--- src/rtl/frame_rx_fifo.sv ---
// frame_rx_fifo: oversampled serial frame receiver with show-ahead byte FIFO.
// Frame: start(1) | LEN (LEN_W, MSB first) | LEN data bytes (MSB first) |
//        CRC-8 (MSB first) | stop(0). Each bit is a majority vote over one
//        bit period of B = max(baudrate, 3) clocks.
// Ports:
//   clk, reset       clock, asynchronous active-high reset
//   rx               asynchronous serial line (idles 0)
//   baudrate         clocks per bit
//   rd               pop FIFO head (ignored while dr = 0)
//   dataout, dr      FIFO head (0 when empty), FIFO not empty
//   frame_done       one-cycle pulse after the stop bit
//   frame_len        LEN field of the last frame
//   nf/over/crcerr/fe  noise, dropped byte, CRC mismatch, framing error
module frame_rx_fifo #(
    parameter int unsigned BAUD_W     = 8,
    parameter int unsigned LEN_W      = 4,
    parameter int unsigned MAX_BYTES  = 8,
    parameter int unsigned FIFO_DEPTH = 4,
    parameter logic [7:0]  CRC_POLY   = 8'h07,
    parameter logic [7:0]  CRC_INIT   = 8'h00,
    parameter int unsigned NOISE_TH   = 2
) (
    input  logic              clk,
    input  logic              reset,
    input  logic              rx,
    input  logic [BAUD_W-1:0] baudrate,
    input  logic              rd,
    output logic [7:0]        dataout,
    output logic              dr,
    output logic              frame_done,
    output logic [LEN_W-1:0]  frame_len,
    output logic              nf,
    output logic              over,
    output logic              crcerr,
    output logic              fe
);
    localparam int unsigned AW = $clog2(FIFO_DEPTH);
    localparam logic [BAUD_W:0] NTH = (BAUD_W+1)'(NOISE_TH);
    localparam logic [AW:0] CNT_ONE = (AW+1)'(1);

    typedef enum logic [2:0] {S_IDLE, S_START, S_LEN, S_DATA, S_CRC, S_STOP} state_t;
    state_t state, state_d;

    logic rx_m, rxs;
    always_ff @(posedge clk or posedge reset) begin
        if (reset) begin
            rx_m <= 1'b0;
            rxs  <= 1'b0;
        end else begin
            rx_m <= rx;
            rxs  <= rx_m;
        end
    end

    // Bit-period sampling and majority vote
    logic [BAUD_W-1:0] beff, cnt, ones;
    logic [BAUD_W:0]   ones_tot, zeros_tot, minority;
    logic              bit_end, bitv, noisy;

    assign beff      = (baudrate < BAUD_W'(3)) ? BAUD_W'(3) : baudrate;
    assign ones_tot  = {1'b0, ones} + {{BAUD_W{1'b0}}, rxs};
    assign zeros_tot = {1'b0, beff} - ones_tot;
    assign minority  = (ones_tot < zeros_tot) ? ones_tot : zeros_tot;
    assign bit_end   = (state != S_IDLE) && (cnt == beff - BAUD_W'(1));
    assign bitv      = {ones_tot, 1'b0} > {2'b00, beff};
    assign noisy     = minority > NTH;

    // The IDLE cycle that first sees rxs=1 is sample 0 of the start bit,
    // so the counter enters START already at sample 1.
    always_ff @(posedge clk or posedge reset) begin
        if (reset) begin
            cnt  <= '0;
            ones <= '0;
        end else if (state == S_IDLE) begin
            cnt  <= rxs ? BAUD_W'(1) : '0;
            ones <= rxs ? BAUD_W'(1) : '0;
        end else if (bit_end) begin
            cnt  <= '0;
            ones <= '0;
        end else begin
            cnt  <= cnt + BAUD_W'(1);
            ones <= ones_tot[BAUD_W-1:0];
        end
    end

    // Field datapath
    logic [7:0]       fcnt;
    logic [6:0]       shreg;
    logic [7:0]       byte_nx, crc, crc_nx;
    logic [LEN_W-1:0] len_q, len_nx, byte_idx;
    logic             byte_end, field_done, idx_ok, push, pop, full;

    assign byte_nx  = {shreg, bitv};
    assign len_nx   = (len_q << 1) | LEN_W'(bitv);
    assign crc_nx   = {crc[6:0], 1'b0} ^ ((crc[7] ^ bitv) ? CRC_POLY : 8'h00);
    assign byte_end = bit_end && (state == S_DATA) && (fcnt == 8'd7);
    assign idx_ok   = 32'(byte_idx) < MAX_BYTES;

    always_comb begin
        state_d = state;
        case (state)
            S_IDLE:  if (rxs) state_d = S_START;
            S_START: if (bit_end) state_d = bitv ? S_LEN : S_IDLE;
            S_LEN:   if (bit_end && fcnt == 8'(LEN_W - 1))
                         state_d = (len_nx == '0) ? S_CRC : S_DATA;
            S_DATA:  if (byte_end && byte_idx == len_q - LEN_W'(1)) state_d = S_CRC;
            S_CRC:   if (bit_end && fcnt == 8'd7) state_d = S_STOP;
            S_STOP:  if (bit_end) state_d = S_IDLE;
            default: state_d = S_IDLE;
        endcase
    end

    assign field_done = (state_d != state) || byte_end;

    always_ff @(posedge clk or posedge reset) begin
        if (reset) state <= S_IDLE;
        else       state <= state_d;
    end

    always_ff @(posedge clk or posedge reset) begin
        if (reset) begin
            fcnt       <= '0;
            shreg      <= '0;
            len_q      <= '0;
            byte_idx   <= '0;
            crc        <= '0;
            nf         <= 1'b0;
            over       <= 1'b0;
            crcerr     <= 1'b0;
            fe         <= 1'b0;
            frame_done <= 1'b0;
            frame_len  <= '0;
        end else begin
            frame_done <= 1'b0;
            if (bit_end) begin
                fcnt  <= field_done ? '0 : fcnt + 8'd1;
                shreg <= byte_nx[6:0];
                if (state != S_START && noisy) nf <= 1'b1;
                case (state)
                    S_START: if (bitv) begin
                        nf       <= 1'b0;
                        over     <= 1'b0;
                        crcerr   <= 1'b0;
                        fe       <= 1'b0;
                        crc      <= CRC_INIT;
                        byte_idx <= '0;
                    end
                    S_LEN:  len_q <= len_nx;
                    S_DATA: begin
                        crc <= crc_nx;
                        if (byte_end) begin
                            byte_idx <= byte_idx + LEN_W'(1);
                            if (!push) over <= 1'b1;
                        end
                    end
                    S_CRC:  if (fcnt == 8'd7) crcerr <= (byte_nx != crc);
                    S_STOP: begin
                        if (bitv) fe <= 1'b1;
                        frame_done <= 1'b1;
                        frame_len  <= len_q;
                    end
                    default: ;
                endcase
            end
        end
    end

    // Show-ahead FIFO
    logic [7:0]    mem [FIFO_DEPTH];
    logic [AW-1:0] wptr, rptr;
    logic [AW:0]   count;

    assign dr      = (count != '0);
    assign full    = (count == (AW+1)'(FIFO_DEPTH));
    assign pop     = rd && dr;
    // A full FIFO still accepts a byte when the head is popped in the same cycle.
    assign push    = byte_end && idx_ok && (!full || pop);
    assign dataout = dr ? mem[rptr] : 8'h00;

    always_ff @(posedge clk) begin
        if (push) mem[wptr] <= byte_nx;
    end

    always_ff @(posedge clk or posedge reset) begin
        if (reset) begin
            wptr  <= '0;
            rptr  <= '0;
            count <= '0;
        end else begin
            if (push) wptr <= wptr + AW'(1);
            if (pop)  rptr <= rptr + AW'(1);
            case ({push, pop})
                2'b10:   count <= count + CNT_ONE;
                2'b01:   count <= count - CNT_ONE;
                default: ;
            endcase
        end
    end
endmodule
--- config.mk ---
export PLATFORM = asap7
export DESIGN_NAME = frame_rx_fifo
export DESIGN_NICKNAME = d
export VERILOG_FILES = /design/src/rtl/frame_rx_fifo.sv
export SDC_FILE = /design/constraint.sdc
export NUM_CORES = 1
export LEC_CHECK = 0
export BUFFER_PORTS_ARGS = -buffer_cell BUFx2_ASAP7_75t_R
export CORE_MARGIN = 1.2
export CORE_UTILIZATION = 45
export CORNER = BC
export DETAILED_ROUTE_END_ITERATION = 12
export PLACE_DENSITY = 0.6
export REMOVE_ABC_BUFFERS = 1
export SLEW_MARGIN = 5
export SYNTH_ARGS = -nofsm -noshare
export SYNTH_HDL_FRONTEND = slang
export SYNTH_SLANG_ARGS = --single-unit
--- constraint.sdc ---
# times in ps, capacitances in fF
create_clock -name clk -period 530 [get_ports clk]
set_input_delay 53 -clock clk [delete_from_list [all_inputs] [get_ports clk]]
set_output_delay 53 -clock clk [all_outputs]
set_load 10 [all_outputs]
==> summary.txt, run 1 <==
CTS
  • H-Tree Depth: 3
  • Post-cts resize count: 0
  • Worst skew pair latency: 51 ps
  • Clk buf depth: 2
  • CTS tree: built
  • Root Driver: BUFx4
  • # clock sinks: 100
  • Clock transition at the registers of the reported paths: 23 ps
  • CTS Buf Count: 9

Drt
  • Drt via density: 7.260
  • Routed wire length per instance: 2.000 um
  • Post-route ant nets: 0
  • Drt pass-1 iters: 4
  • Starting DRT DRC Count: 217
  • DRC viols: 0
  • Vias after detailed routing: 6440
  • Drt total wl: 1774 um

Placed design
  • Dpl cells: 870
  • HPWL after detailed placement: 1317 um
  • PortBufs: 29
  • Setup WS pre-CTS: 120.4 ps
  • Gp weighted congestion: 0.5460

GRT
  • Number of global-route vias before repair: 5901
  • GRT overflow: 0
  • GRT Overall Usage: 0.07276
  • Pin count of the biggest net entering global routing: 69
  • First-pass GRT wire length: 2877 um

Timing
  • Endpoints failing hold: 0
  • F_max: 2.451 GHz
  • Setup TNS: 0 ps
  • RSZ-0062 raised after global routing: no
  • Slew @ Worst Pin: 265.1 ps
  • Final Skew: 4.566 ps
  • Final setup viols: 0
  • Final Max Tran Viols: 0
  • Max_slew headroom: 0.1714
  • Final Cycle Share: 0.7698
  • Min setup slack post-route: 122.0 ps
  • Crit path time final: 408.0 ps

Floorplan
  • Initial Util: 0.4582
  • Die span in y: 17.17 um
  • Core Box Area: 214.2 sq um
  • Io pins: 30
  • FP Rows: 54
  • Die Area: 294.7 sq um
  • DIE WIDTH: 17.17 um

Critical path
  • Crit path max fanout: 11
  • Startpoint Class: flop
  • Req. time, crit path: 565 ps
  • CP Capture Type: flop
  • Critical path type: flop to flop
  • Worst Path Arrival: 443 ps
  • R2R depth: 10

Outcome
  • Status: complete, no violations

Min path
  • Hold path cells: 2
  • HP Class: input port to flop

Logic synthesis
  • Ys flop type: DFFASRHQNx1
  • Ys async rst share: 0.6800
  • Synthesis warning total: 1
  • Sequential fraction of the synthesis area: 0.3578
  • Synth Register Bits: 100
  • Mean Syn Cell Area: 0.1392 sq um
  • Post-Synthesis Cells: 705
  • Netlist cell types: 45
  • Syn Std Cell Area: 98.12 sq um

Run
  • Max cap viols: 0

Power and ir drop
  • P_leak: 62.02 nW
  • PD cells: 12430 nW/um^2
  • Peak VDD IR: 3824 uV

Finish
  • Syn-to-layout area delta: 6.657%
  • Nets: 786
  • # diodes: 0
  • Share of layout cells above drive strength 1: 0.3338
  • Final cell count without fillers: 887
-- what timing repair did --
| action | in CTS | in global routing |
|---|---|---|
| hold buffers | 1 | 0 |
| hold endpoints to repair | 1 | 0 |
| setup endpoints to repair | 0 | 0 |
| setup buffers | 0 | 0 |
-- cell usage in the layout, fill, tap and decap left out, types with 3 or more instances in the layout --
cell         netlist  routed
AND3x1            37      37
OA211x2           27      27
NAND2x1           79      79
XNOR2x2           37      37
BUFx4              0       9
AO221x1            5       5
AOI21x1           14      14
BUFx2             26      30
DFFHQNx1          32      32
AND5x1             6       6
NOR3x1             3       3
OAI22x1           10      10
INVx1             68      67
NOR2x1            22      22
XOR2x2            22      22
OR5x1              4       4
OAI21x1           18      18
TIEHIx1            1      68
AND2x2            24      24
AOI221x1           3       3
OA31x2             7       7
AO32x1             3       3
AO22x1             7       7
OA21x2            62      62
AOI22x1            4       4
AO21x1            18      18
OR2x2             14      14
NAND3x1            3       3
AO31x2             5       5
AO211x2            3       3
OR3x1             28      28
AOI211x1           4       4
AND4x1             7       7
DFFASRHQNx1       68      68
BUFx3              5       3
OR4x1              9       9
-- cells by family (layout without fill, tap and decap cells) --
| family | after synthesis | in the layout | share of synthesized area |
|---|---|---|---|
| XOR/XNOR | 59 | 59 | 0.09643 |
| AO/OA/AOI/OAI | 194 | 194 | 0.2456 |
| AND/OR/NAND/NOR | 239 | 239 | 0.2257 |
| adder cells (fa/ha/maj) | 2 | 2 | 0.002675 |
| other | 1 | 68 | 0.0004458 |
| buffers and inverters | 110 | 117 | 0.07132 |
| flip-flops | 100 | 100 | 0.3578 |
-- state kept, by name, summed over array words and instances, names as in the netlist, 2 cells and up --
register   flops
state          3
frame_len      4
len_q          4
wptr           2
byte_idx       4
mem           32
fcnt           8
cnt            8
ones           8
count          3
rptr           2
crc            8
shreg          7
-- worst max-delay path, stage by stage, from the launching register on --
cell and delay [ps]:
DFFASRHQNx1 76, OR5x1 59, OR3x1 29, XNOR2x2 32, OA22x2 23, OAI21x1 11
AO21x1 39, OA21x2 25, OR4x1 41, OR3x1 35, OAI22x1 15
-- layout make-up --
type                       instances  area (sq um)
tie                               68         2.974
clock inverter                     6        0.9769
inverter                          68         2.989
fill                            1112         109.5
tap                              108         3.149
sequential                       100         35.11
clock buffer                      10         1.035
timing repair buffer              33         2.449
multi-input combinational        494         55.97
-- stage by stage --
stage                     hold slack, ps    util  power, mW  cell area, sq um
after floorplan                    30.83       -      1.065             97.03
after detailed placement           31.84  0.4790      1.153             102.6
after global placement             31.86  0.4790      1.146             102.6
after CTS                          9.284  0.4887      1.308             104.7
after global routing               7.429  0.4887      1.347             104.7
final                              11.36  0.4887      1.301             104.7
-- synthesized netlist by cell type (2+ instances only) --
cell / instances / share of area
AND2x2: 24 / 0.021
AND3x1: 37 / 0.033
AND4x1: 7 / 0.0073
AND5x1: 6 / 0.0071
AO211x2: 3 / 0.0071
AO21x1: 18 / 0.016
AO221x1: 5 / 0.0074
AO22x1: 7 / 0.0094
AO31x2: 5 / 0.012
AO32x1: 3 / 0.0036
AOI211x1: 4 / 0.0071
AOI21x1: 14 / 0.017
AOI221x1: 3 / 0.0062
AOI22x1: 4 / 0.0059
BUFx2: 26 / 0.019
BUFx3: 5 / 0.0045
BUFx6f: 9 / 0.013
DFFASRHQNx1: 68 / 0.26
DFFHQNx1: 32 / 0.095
INVx1: 68 / 0.030
MAJx2: 2 / 0.0027
NAND2x1: 79 / 0.070
NAND3x1: 3 / 0.0049
NOR2x1: 22 / 0.020
NOR3x1: 3 / 0.0049
OA211x2: 27 / 0.032
OA21x2: 62 / 0.064
OA22x2: 2 / 0.0030
OA31x2: 7 / 0.016
OAI21x1: 18 / 0.021
OAI22x1: 10 / 0.015
OR2x2: 14 / 0.012
OR3x1: 28 / 0.025
OR4x1: 9 / 0.0094
OR5x1: 4 / 0.0048
XNOR2x2: 37 / 0.060
XOR2x2: 22 / 0.036
-- path summary, 6_finish.rpt --
check                                end  startpoint  slack, ps
max in group asynchronous       state[2]       reset        425
worst min-delay path                rx_m          rx         11
worst max-delay path             fcnt[4]     ones[0]        122
worst max register to register   fcnt[4]     ones[0]        122
worst min register to register       rxs        rx_m         32
min in group asynchronous        fcnt[6]       reset         37
-- routing by layer --
| layer | routed length (um) | global-route usage | share of wire |
|---|---|---|---|
| M7 | 0 | 0 | 0 |
| M6 | 0 | 0 | 0 |
| M5 | 25 | 0.01165 | 0.014 |
| M4 | 112 | 0.01883 | 0.063 |
| M3 | 858 | 0.1446 | 0.48 |
| M2 | 778 | 0.1783 | 0.44 |
-- power by group --
part | switching, mW | total, mW | internal, mW
sequential | 0.102 | 0.447 | 0.344
combinational | 0.339 | 0.695 | 0.356
clock | 0.104 | 0.159 | 0.0550
total | 0.545 | 1.30 | 0.756
No activity file was read; power rests on OpenSTA's default activity.
==> run 2: changes to the inputs <==
- ABC_AREA: default -> 1
- PLACE_DENSITY: 0.6 -> 0.63
- clock period: 530 -> 340 ps (I/O delays scaled with it)
==> summary.txt, run 2 <==
Outcome
  • Status: complete, no violations

Critical path
  • Crit path max fanout: 5
  • Startpoint Class: flop
  • Worst Path Arrival: 364 ps
  • CP Capture Type: flop
  • Cell at the slowest stage of the critical path: DFFASRHQNx1
  • Crit-path cells: NOR2x2 > NAND2x2 > BUFx3 > NAND2x1 > NAND2x1 > BUFx3 > XOR2x2 > INVx1 > NOR2x1 > AOI21x1 > XOR2x2 > NOR2x1 > AOI21x1 > OAI21x1 > AOI21x1 > AND2x2 > OAI21x1 > NAND2x1
  • Critical path type: flop to flop
  • Critical Path Max Stage Delay: 53 ps
  • Req. time, crit path: 378 ps

Logic synthesis
  • Netlist cell types: 42
  • Syn Std Cell Area: 99.29 sq um
  • Mean Syn Cell Area: 0.1276 sq um
  • Synth top area share: 0.2596
  • Simple-gate share of the synthesized area: 0.2587
  • Ys flop type: DFFASRHQNx1
  • Synth Register Bits: 100
  • Ys async rst share: 0.6800
  • Compound-cell area share of the yosys netlist: 0.2026
  • Synth area leaders: DFFASRHQNx1 26%, DFFHQNx1 9.4%, NAND2x1 8.1%, XOR2x2 7.4%, OAI21x1 7.2%
  • Post-synthesis xor/xnor area fraction: 0.08576
  • Fraction of the mapped netlist area in adder cells: 0.003965
  • Sequential fraction of the synthesis area: 0.3536
  • Post-Synthesis Cells: 778
  • Synthesis warning total: 1
  • Largest family of logic cells by synthesized area: simple AND/OR/NAND/NOR gates
  • Leading area contributor after synthesis: DFFASRHQNx1
  • Most frequent cells after synthesis: 142 x INVx1, 92 x NAND2x1, 68 x DFFASRHQNx1, 61 x OAI21x1
  • Most common cell in the netlist: INVx1

Drt
  • Vias after detailed routing: 6302
  • Routed wire length per instance: 1.625 um
  • Post-route ant nets: 0
  • Drt pass-1 iters: 3
  • Starting DRT DRC Count: 120
  • Drt total wl: 1635 um
  • DRC viols: 0
  • Drt via density: 6.264

Power and ir drop
  • P_leak: 64.31 nW
  • Peak VDD IR: 6948 uV
  • PD cells: 19060 nW/um^2

Finish
  • Util after Layout: 0.5143
  • Syn-to-layout area delta: 11.75%
  • Largest Register: mem
  • Nets: 905
  • Fill count: 1186
  • Share of layout cells above drive strength 1: 0.2183
  • Most frequent cells in the layout: 141 x INVx1, 91 x NAND2x1, 68 x DFFASRHQNx1, 68 x TIEHIx1, 61 x OAI21x1
  • Commonest non-fill, non-tap cell in the layout: INVx1
  • Design area: 111.0 sq um
  • # diodes: 0
  • Max reg flops: 32

Floorplan
  • Initial Util: 0.4603
  • FP Rows: 54
  • Die Area: 297.7 sq um
  • Die span in y: 17.25 um
  • Io pins: 30
  • DIE WIDTH: 17.25 um
  • Core Box Area: 215.7 sq um

Placed design
  • Gp weighted congestion: 0.5734
  • Setup WS pre-CTS: 8.374 ps
  • HPWL after detailed placement: 1265 um
  • PortBufs: 29
  • Placed Area: 107.4 sq um

CTS
  • CTS Buf Count: 9
  • # clock sinks: 100
  • Root Driver: BUFx4
  • H-Tree Depth: 3
  • Clk buf depth: 2
  • Worst skew pair latency: 52 ps
  • CTS tree: built
  • Clock transition at the registers of the reported paths: 23 ps

Run
  • Max cap viols: 0

GRT
  • Number of global-route vias before repair: 5829
  • GRT Overall Usage: 0.06986
  • First-pass GRT wire length: 2761 um
  • Pin count of the biggest net entering global routing: 69
  • GRT overflow: 0

Timing
  • RSZ-0062 raised after global routing: yes
  • Final setup viols: 0
  • Min setup slack post-route: 13.83 ps
  • Final Skew: 4.740 ps
  • Slew @ Worst Pin: 224.3 ps
  • WHS: 14.93 ps
  • Final Max Tran Viols: 0
  • Max_slew headroom: 0.2991
  • F_max: 3.066 GHz
  • Final Cycle Share: 0.9593
  • Crit path time final: 326.2 ps
  • Setup TNS: 0 ps
  • Endpoints failing hold: 0

Min path
  • HP Class: input port to flop
-- run 2: cell types whose count changed in the layout (fill, tap and decap cells not counted), sizes merged, moves of 25 or more --
cell and delta:
OA21 -54, AOI21 +27, XOR2 +25, OA211 -26, AO21 +40, XNOR2 -31, INV +78, OAI21 +43
BUF +35, NOR2 +43
-- run 2: what timing repair did --
action                                  CTS  global route
hold endpoints to repair                  1             1
endpoints found under the setup margin    0            11
hold buffers                              2             1
gates resized for setup                   0             1
setup buffers                             0             7
-- run 2: cell families (layout without fill, tap and decap cells) --
family / after synthesis / count (layout)
compound gates: 185 / 185
xor+xnor: 53 / 53
fa+ha+maj: 3 / 3
buf+inv: 178 / 231
flops: 100 / 100
other cells: 1 / 68
simple gates: 258 / 258
-- run 2: layer usage --
layer,wire [um],vias to the layer above,part of all wire,track usage
M1,-,2608,-,-
M2,719,3501,0.44,0.1688
M3,811,157,0.50,0.1391
M4,70,36,0.043,0.01759
M5,34,0,0.021,0.01471
M6,0,0,0,0
M7,0,-,0,0
-- run 2: final timing paths --
kind / from / end / slack [ps] / depth (start not counted)
hold reg to reg: rx_m / rxs / 31 / 1
hold / removal: rx / rx_m / 15 / 4
min in group asynchronous: reset / cnt[4] / 34 / 2
setup / recovery: rxs / nf / 14 / 18
max in group asynchronous: reset / shreg[3] / 265 / 2
setup reg to reg: rxs / nf / 14 / 18
-- run 2: critical path: cells and delay by family (launching register included) --
| kind | cells | cell delay [ps] |
|---|---|---|
| DFF | 1 | 53 |
| AOI/OAI and AO/OA | 5 | 53 |
| and+or+nand+nor | 8 | 100 |
| xor gates and xnor gates | 2 | 59 |
| buffers and inverters | 3 | 45 |
-- run 2: per-stage QoR --
step,std cells,total power [mW]
4_1_cts,998,2.118
6_report,1006,2.115
5_1_grt,1006,2.202
2_1_floorplan,815,1.655
3_5_place_dp,980,1.826
3_3_place_gp,980,1.825
-- run 2: cell type report --
cell class	instances	area, sq um	share of cell area
Multi-Input combinational cell	499	54.78	0.4937
Clock inverter	5	1.181	0.01064
Inverter	148	6.605	0.05953
Tie cell	68	2.974	0.02681
Timing Repair Buffer	67	5.686	0.05125
Tap cell	108	3.149	0.02838
Clock buffer	11	1.473	0.01327
Sequential cell	100	35.11	0.3164
-- run 2: power breakdown --
group          switching (mW)  internal [mW]
combinational           0.678          0.530
clock                   0.173          0.125
sequential              0.109          0.500
total                   0.960           1.15
==> run 3: changes to the inputs <==
- CORE_MARGIN: 1.2 -> default
- PLACE_DENSITY: 0.63 -> 0.66
- RECOVER_POWER: default -> 50
==> summary.txt, run 3 (same netlist as run 2, synthesis figures left out) <==
Power and ir drop
  • Internal power contribution: 1.153 mW
  • PD cells: 19080 nW/um^2
  • Clk pwr share: 0.141
  • Sw Share: 0.4534
  • Total power: 2.110 mW
  • Switch Pwr: 0.9568 mW
  • Combinational power share: 0.569
  • Peak VDD IR: 6815 uV
  • Flop pwr share: 0.290
  • P_leak: 63.98 nW

Drt
  • Drt total wl: 1661 um
  • Starting DRT DRC Count: 104
  • Routed wire length per instance: 1.653 um
  • Post-route ant nets: 0
  • DRC viols: 0
  • Drt pass-1 iters: 4
  • Drt via density: 6.314
  • Vias after detailed routing: 6346

Floorplan
  • Core Box Area: 215.7 sq um
  • Initial Util: 0.4603
  • Die Area: 284.1 sq um
  • FP Rows: 54
  • DIE WIDTH: 16.85 um
  • Io pins: 30
  • Die span in y: 16.85 um

CTS
  • Clock transition at the registers of the reported paths: 25 ps
  • Worst skew pair latency: 52 ps
  • CTS tree: built
  • H-Tree Depth: 3
  • Clk buf depth: 2
  • CTS Buf Count: 9
  • Root Driver: BUFx4
  • # clock sinks: 100

Min path
  • HP Class: input port to flop

Placed design
  • PortBufs: 29
  • HPWL after detailed placement: 1285 um
  • Gp weighted congestion: 0.5824
  • Setup WS pre-CTS: 6.981 ps

Critical path
  • Critical path type: flop to flop
  • Most used cell, CP: NAND2x2
  • Crit path max fanout: 8
  • CP Capture Type: flop
  • Startpoint Class: flop
  • CP top delay family: simple AND/OR/NAND/NOR gates
  • Req. time, crit path: 376 ps
  • Crit-path cells: NOR2x2 > NAND2x2 > NOR2x2 > NAND2x2 > NOR2x2 > INVx2 > NAND2x1 > NAND2x2 > OA21x2 > OAI21x1 > AOI21x1 > INVx3 > AND3x2 > INVx2 > NAND2x2 > AOI21x1 > OAI21x1 > BUFx6f > AOI21x1
  • Cell at the slowest stage of the critical path: DFFASRHQNx1
  • Worst Path Arrival: 368 ps
  • Critical Path Max Stage Delay: 55 ps
  • Buf/Inv on CP: 4

Timing
  • Final setup viols: 0
  • F_max: 3.015 GHz
  • Slew @ Worst Pin: 235.6 ps
  • Crit path time final: 331.7 ps
  • Final Cycle Share: 0.9756
  • Min setup slack post-route: 8.290 ps
  • Max_slew headroom: 0.2639
  • Final Skew: 5.686 ps
  • Endpoints failing hold: 0
  • Final Max Tran Viols: 0

Finish
  • Share of layout cells above drive strength 1: 0.2185
  • Util after Layout: 0.5126
  • Commonest non-fill, non-tap cell in the layout: INVx1
  • Most frequent cells in the layout: 140 x INVx1, 91 x NAND2x1, 68 x DFFASRHQNx1, 68 x TIEHIx1, 61 x OAI21x1
  • Syn-to-layout area delta: 11.37%
  • Max reg flops: 32
  • # diodes: 0
  • Fill count: 1187
  • FF+latch area: 35.11 sq um
  • Largest Register: mem
  • Multi-input logic area: 54.78 sq um
  • Nets: 904

GRT
  • Number of global-route vias before repair: 5859
  • First-pass GRT wire length: 2757 um
  • GRT overflow: 0
  • GRT Overall Usage: 0.07411
  • Pin count of the biggest net entering global routing: 69

Outcome
  • Status: complete, no violations

Run
  • Max cap viols: 0
run 3: changes by cell type in the layout (fill, tap and decap cells not counted), sizes merged:
| cell | before | now |
|---|---|---|
| CKINVDC | 3 | 2 |
run 3: power by group through the flow:
stage	Combinational [mW]	Sequential [mW]	Clock, mW
after floorplan	1.03	0.620	0
after global placement	1.19	0.625	0
after detailed placement	1.20	0.626	0
after CTS	1.20	0.611	0.303
after global routing	1.25	0.618	0.315
final	1.20	0.611	0.298
run 3: cell type report:
| cell class | count | area share |
|---|---|---|
| multi-input combinational | 499 | 0.4954 |
| sequential | 100 | 0.3175 |
| inverter | 148 | 0.05986 |
| timing repair buffer | 66 | 0.04984 |
| tap | 108 | 0.02848 |
| tie | 68 | 0.02690 |
| clock buffer | 12 | 0.01450 |
| clock inverter | 4 | 0.007516 |
run 3: per-layer routing:
| metal | vias up | track usage | routed length [um] |
|---|---|---|---|
| M1 | 2606 | - | - |
| M2 | 3514 | 0.1756 | 698 |
| M3 | 189 | 0.1519 | 850 |
| M4 | 37 | 0.01939 | 86 |
| M5 | 0 | 0.01306 | 26 |
| M6 | 0 | 0 | 0 |
| M7 | - | 0 | 0 |
run 3: worst paths after layout:
path                       startpoint       to  slack, ps  depth (start not counted)
hold / removal                     rx     rx_m         13                          4
hold reg to reg                  rx_m      rxs         31                          1
setup / recovery              ones[0]  fcnt[3]          8                         19
setup reg to reg              ones[0]  fcnt[3]          8                         19
min in group asynchronous       reset   cnt[4]         39                          3
max in group asynchronous       reset  wptr[0]        247                          3
run 3: per-stage QoR:
| step | hold slack, ps | TNS [ps] | cells | cell area, sq um |
|---|---|---|---|---|
| 2_1_floorplan | 24.03 | -768.0 | 815 | 99.39 |
| 3_3_place_gp | 31.13 | 0 | 981 | 107.4 |
| 3_5_place_dp | 31.37 | 0 | 981 | 107.4 |
| 4_1_cts | 0.3444 | 0 | 999 | 110.0 |
| 5_1_grt | 10.76 | -3.717 | 1005 | 110.6 |
| 6_report | 13.34 | 0 | 1005 | 110.6 |
run 3: what timing repair did:
action	4_1_cts	5_1_grt
hold buffers	2	1
setup buffers	0	5
setup endpoints to repair	0	10
endpoints found under the hold margin	1	1
gates resized for setup	0	2
run 3: worst min-delay path, stage by stage:
cell and delay [ps]:
BUFx2 10, BUFx2 12, BUFx2 12, BUFx2 12
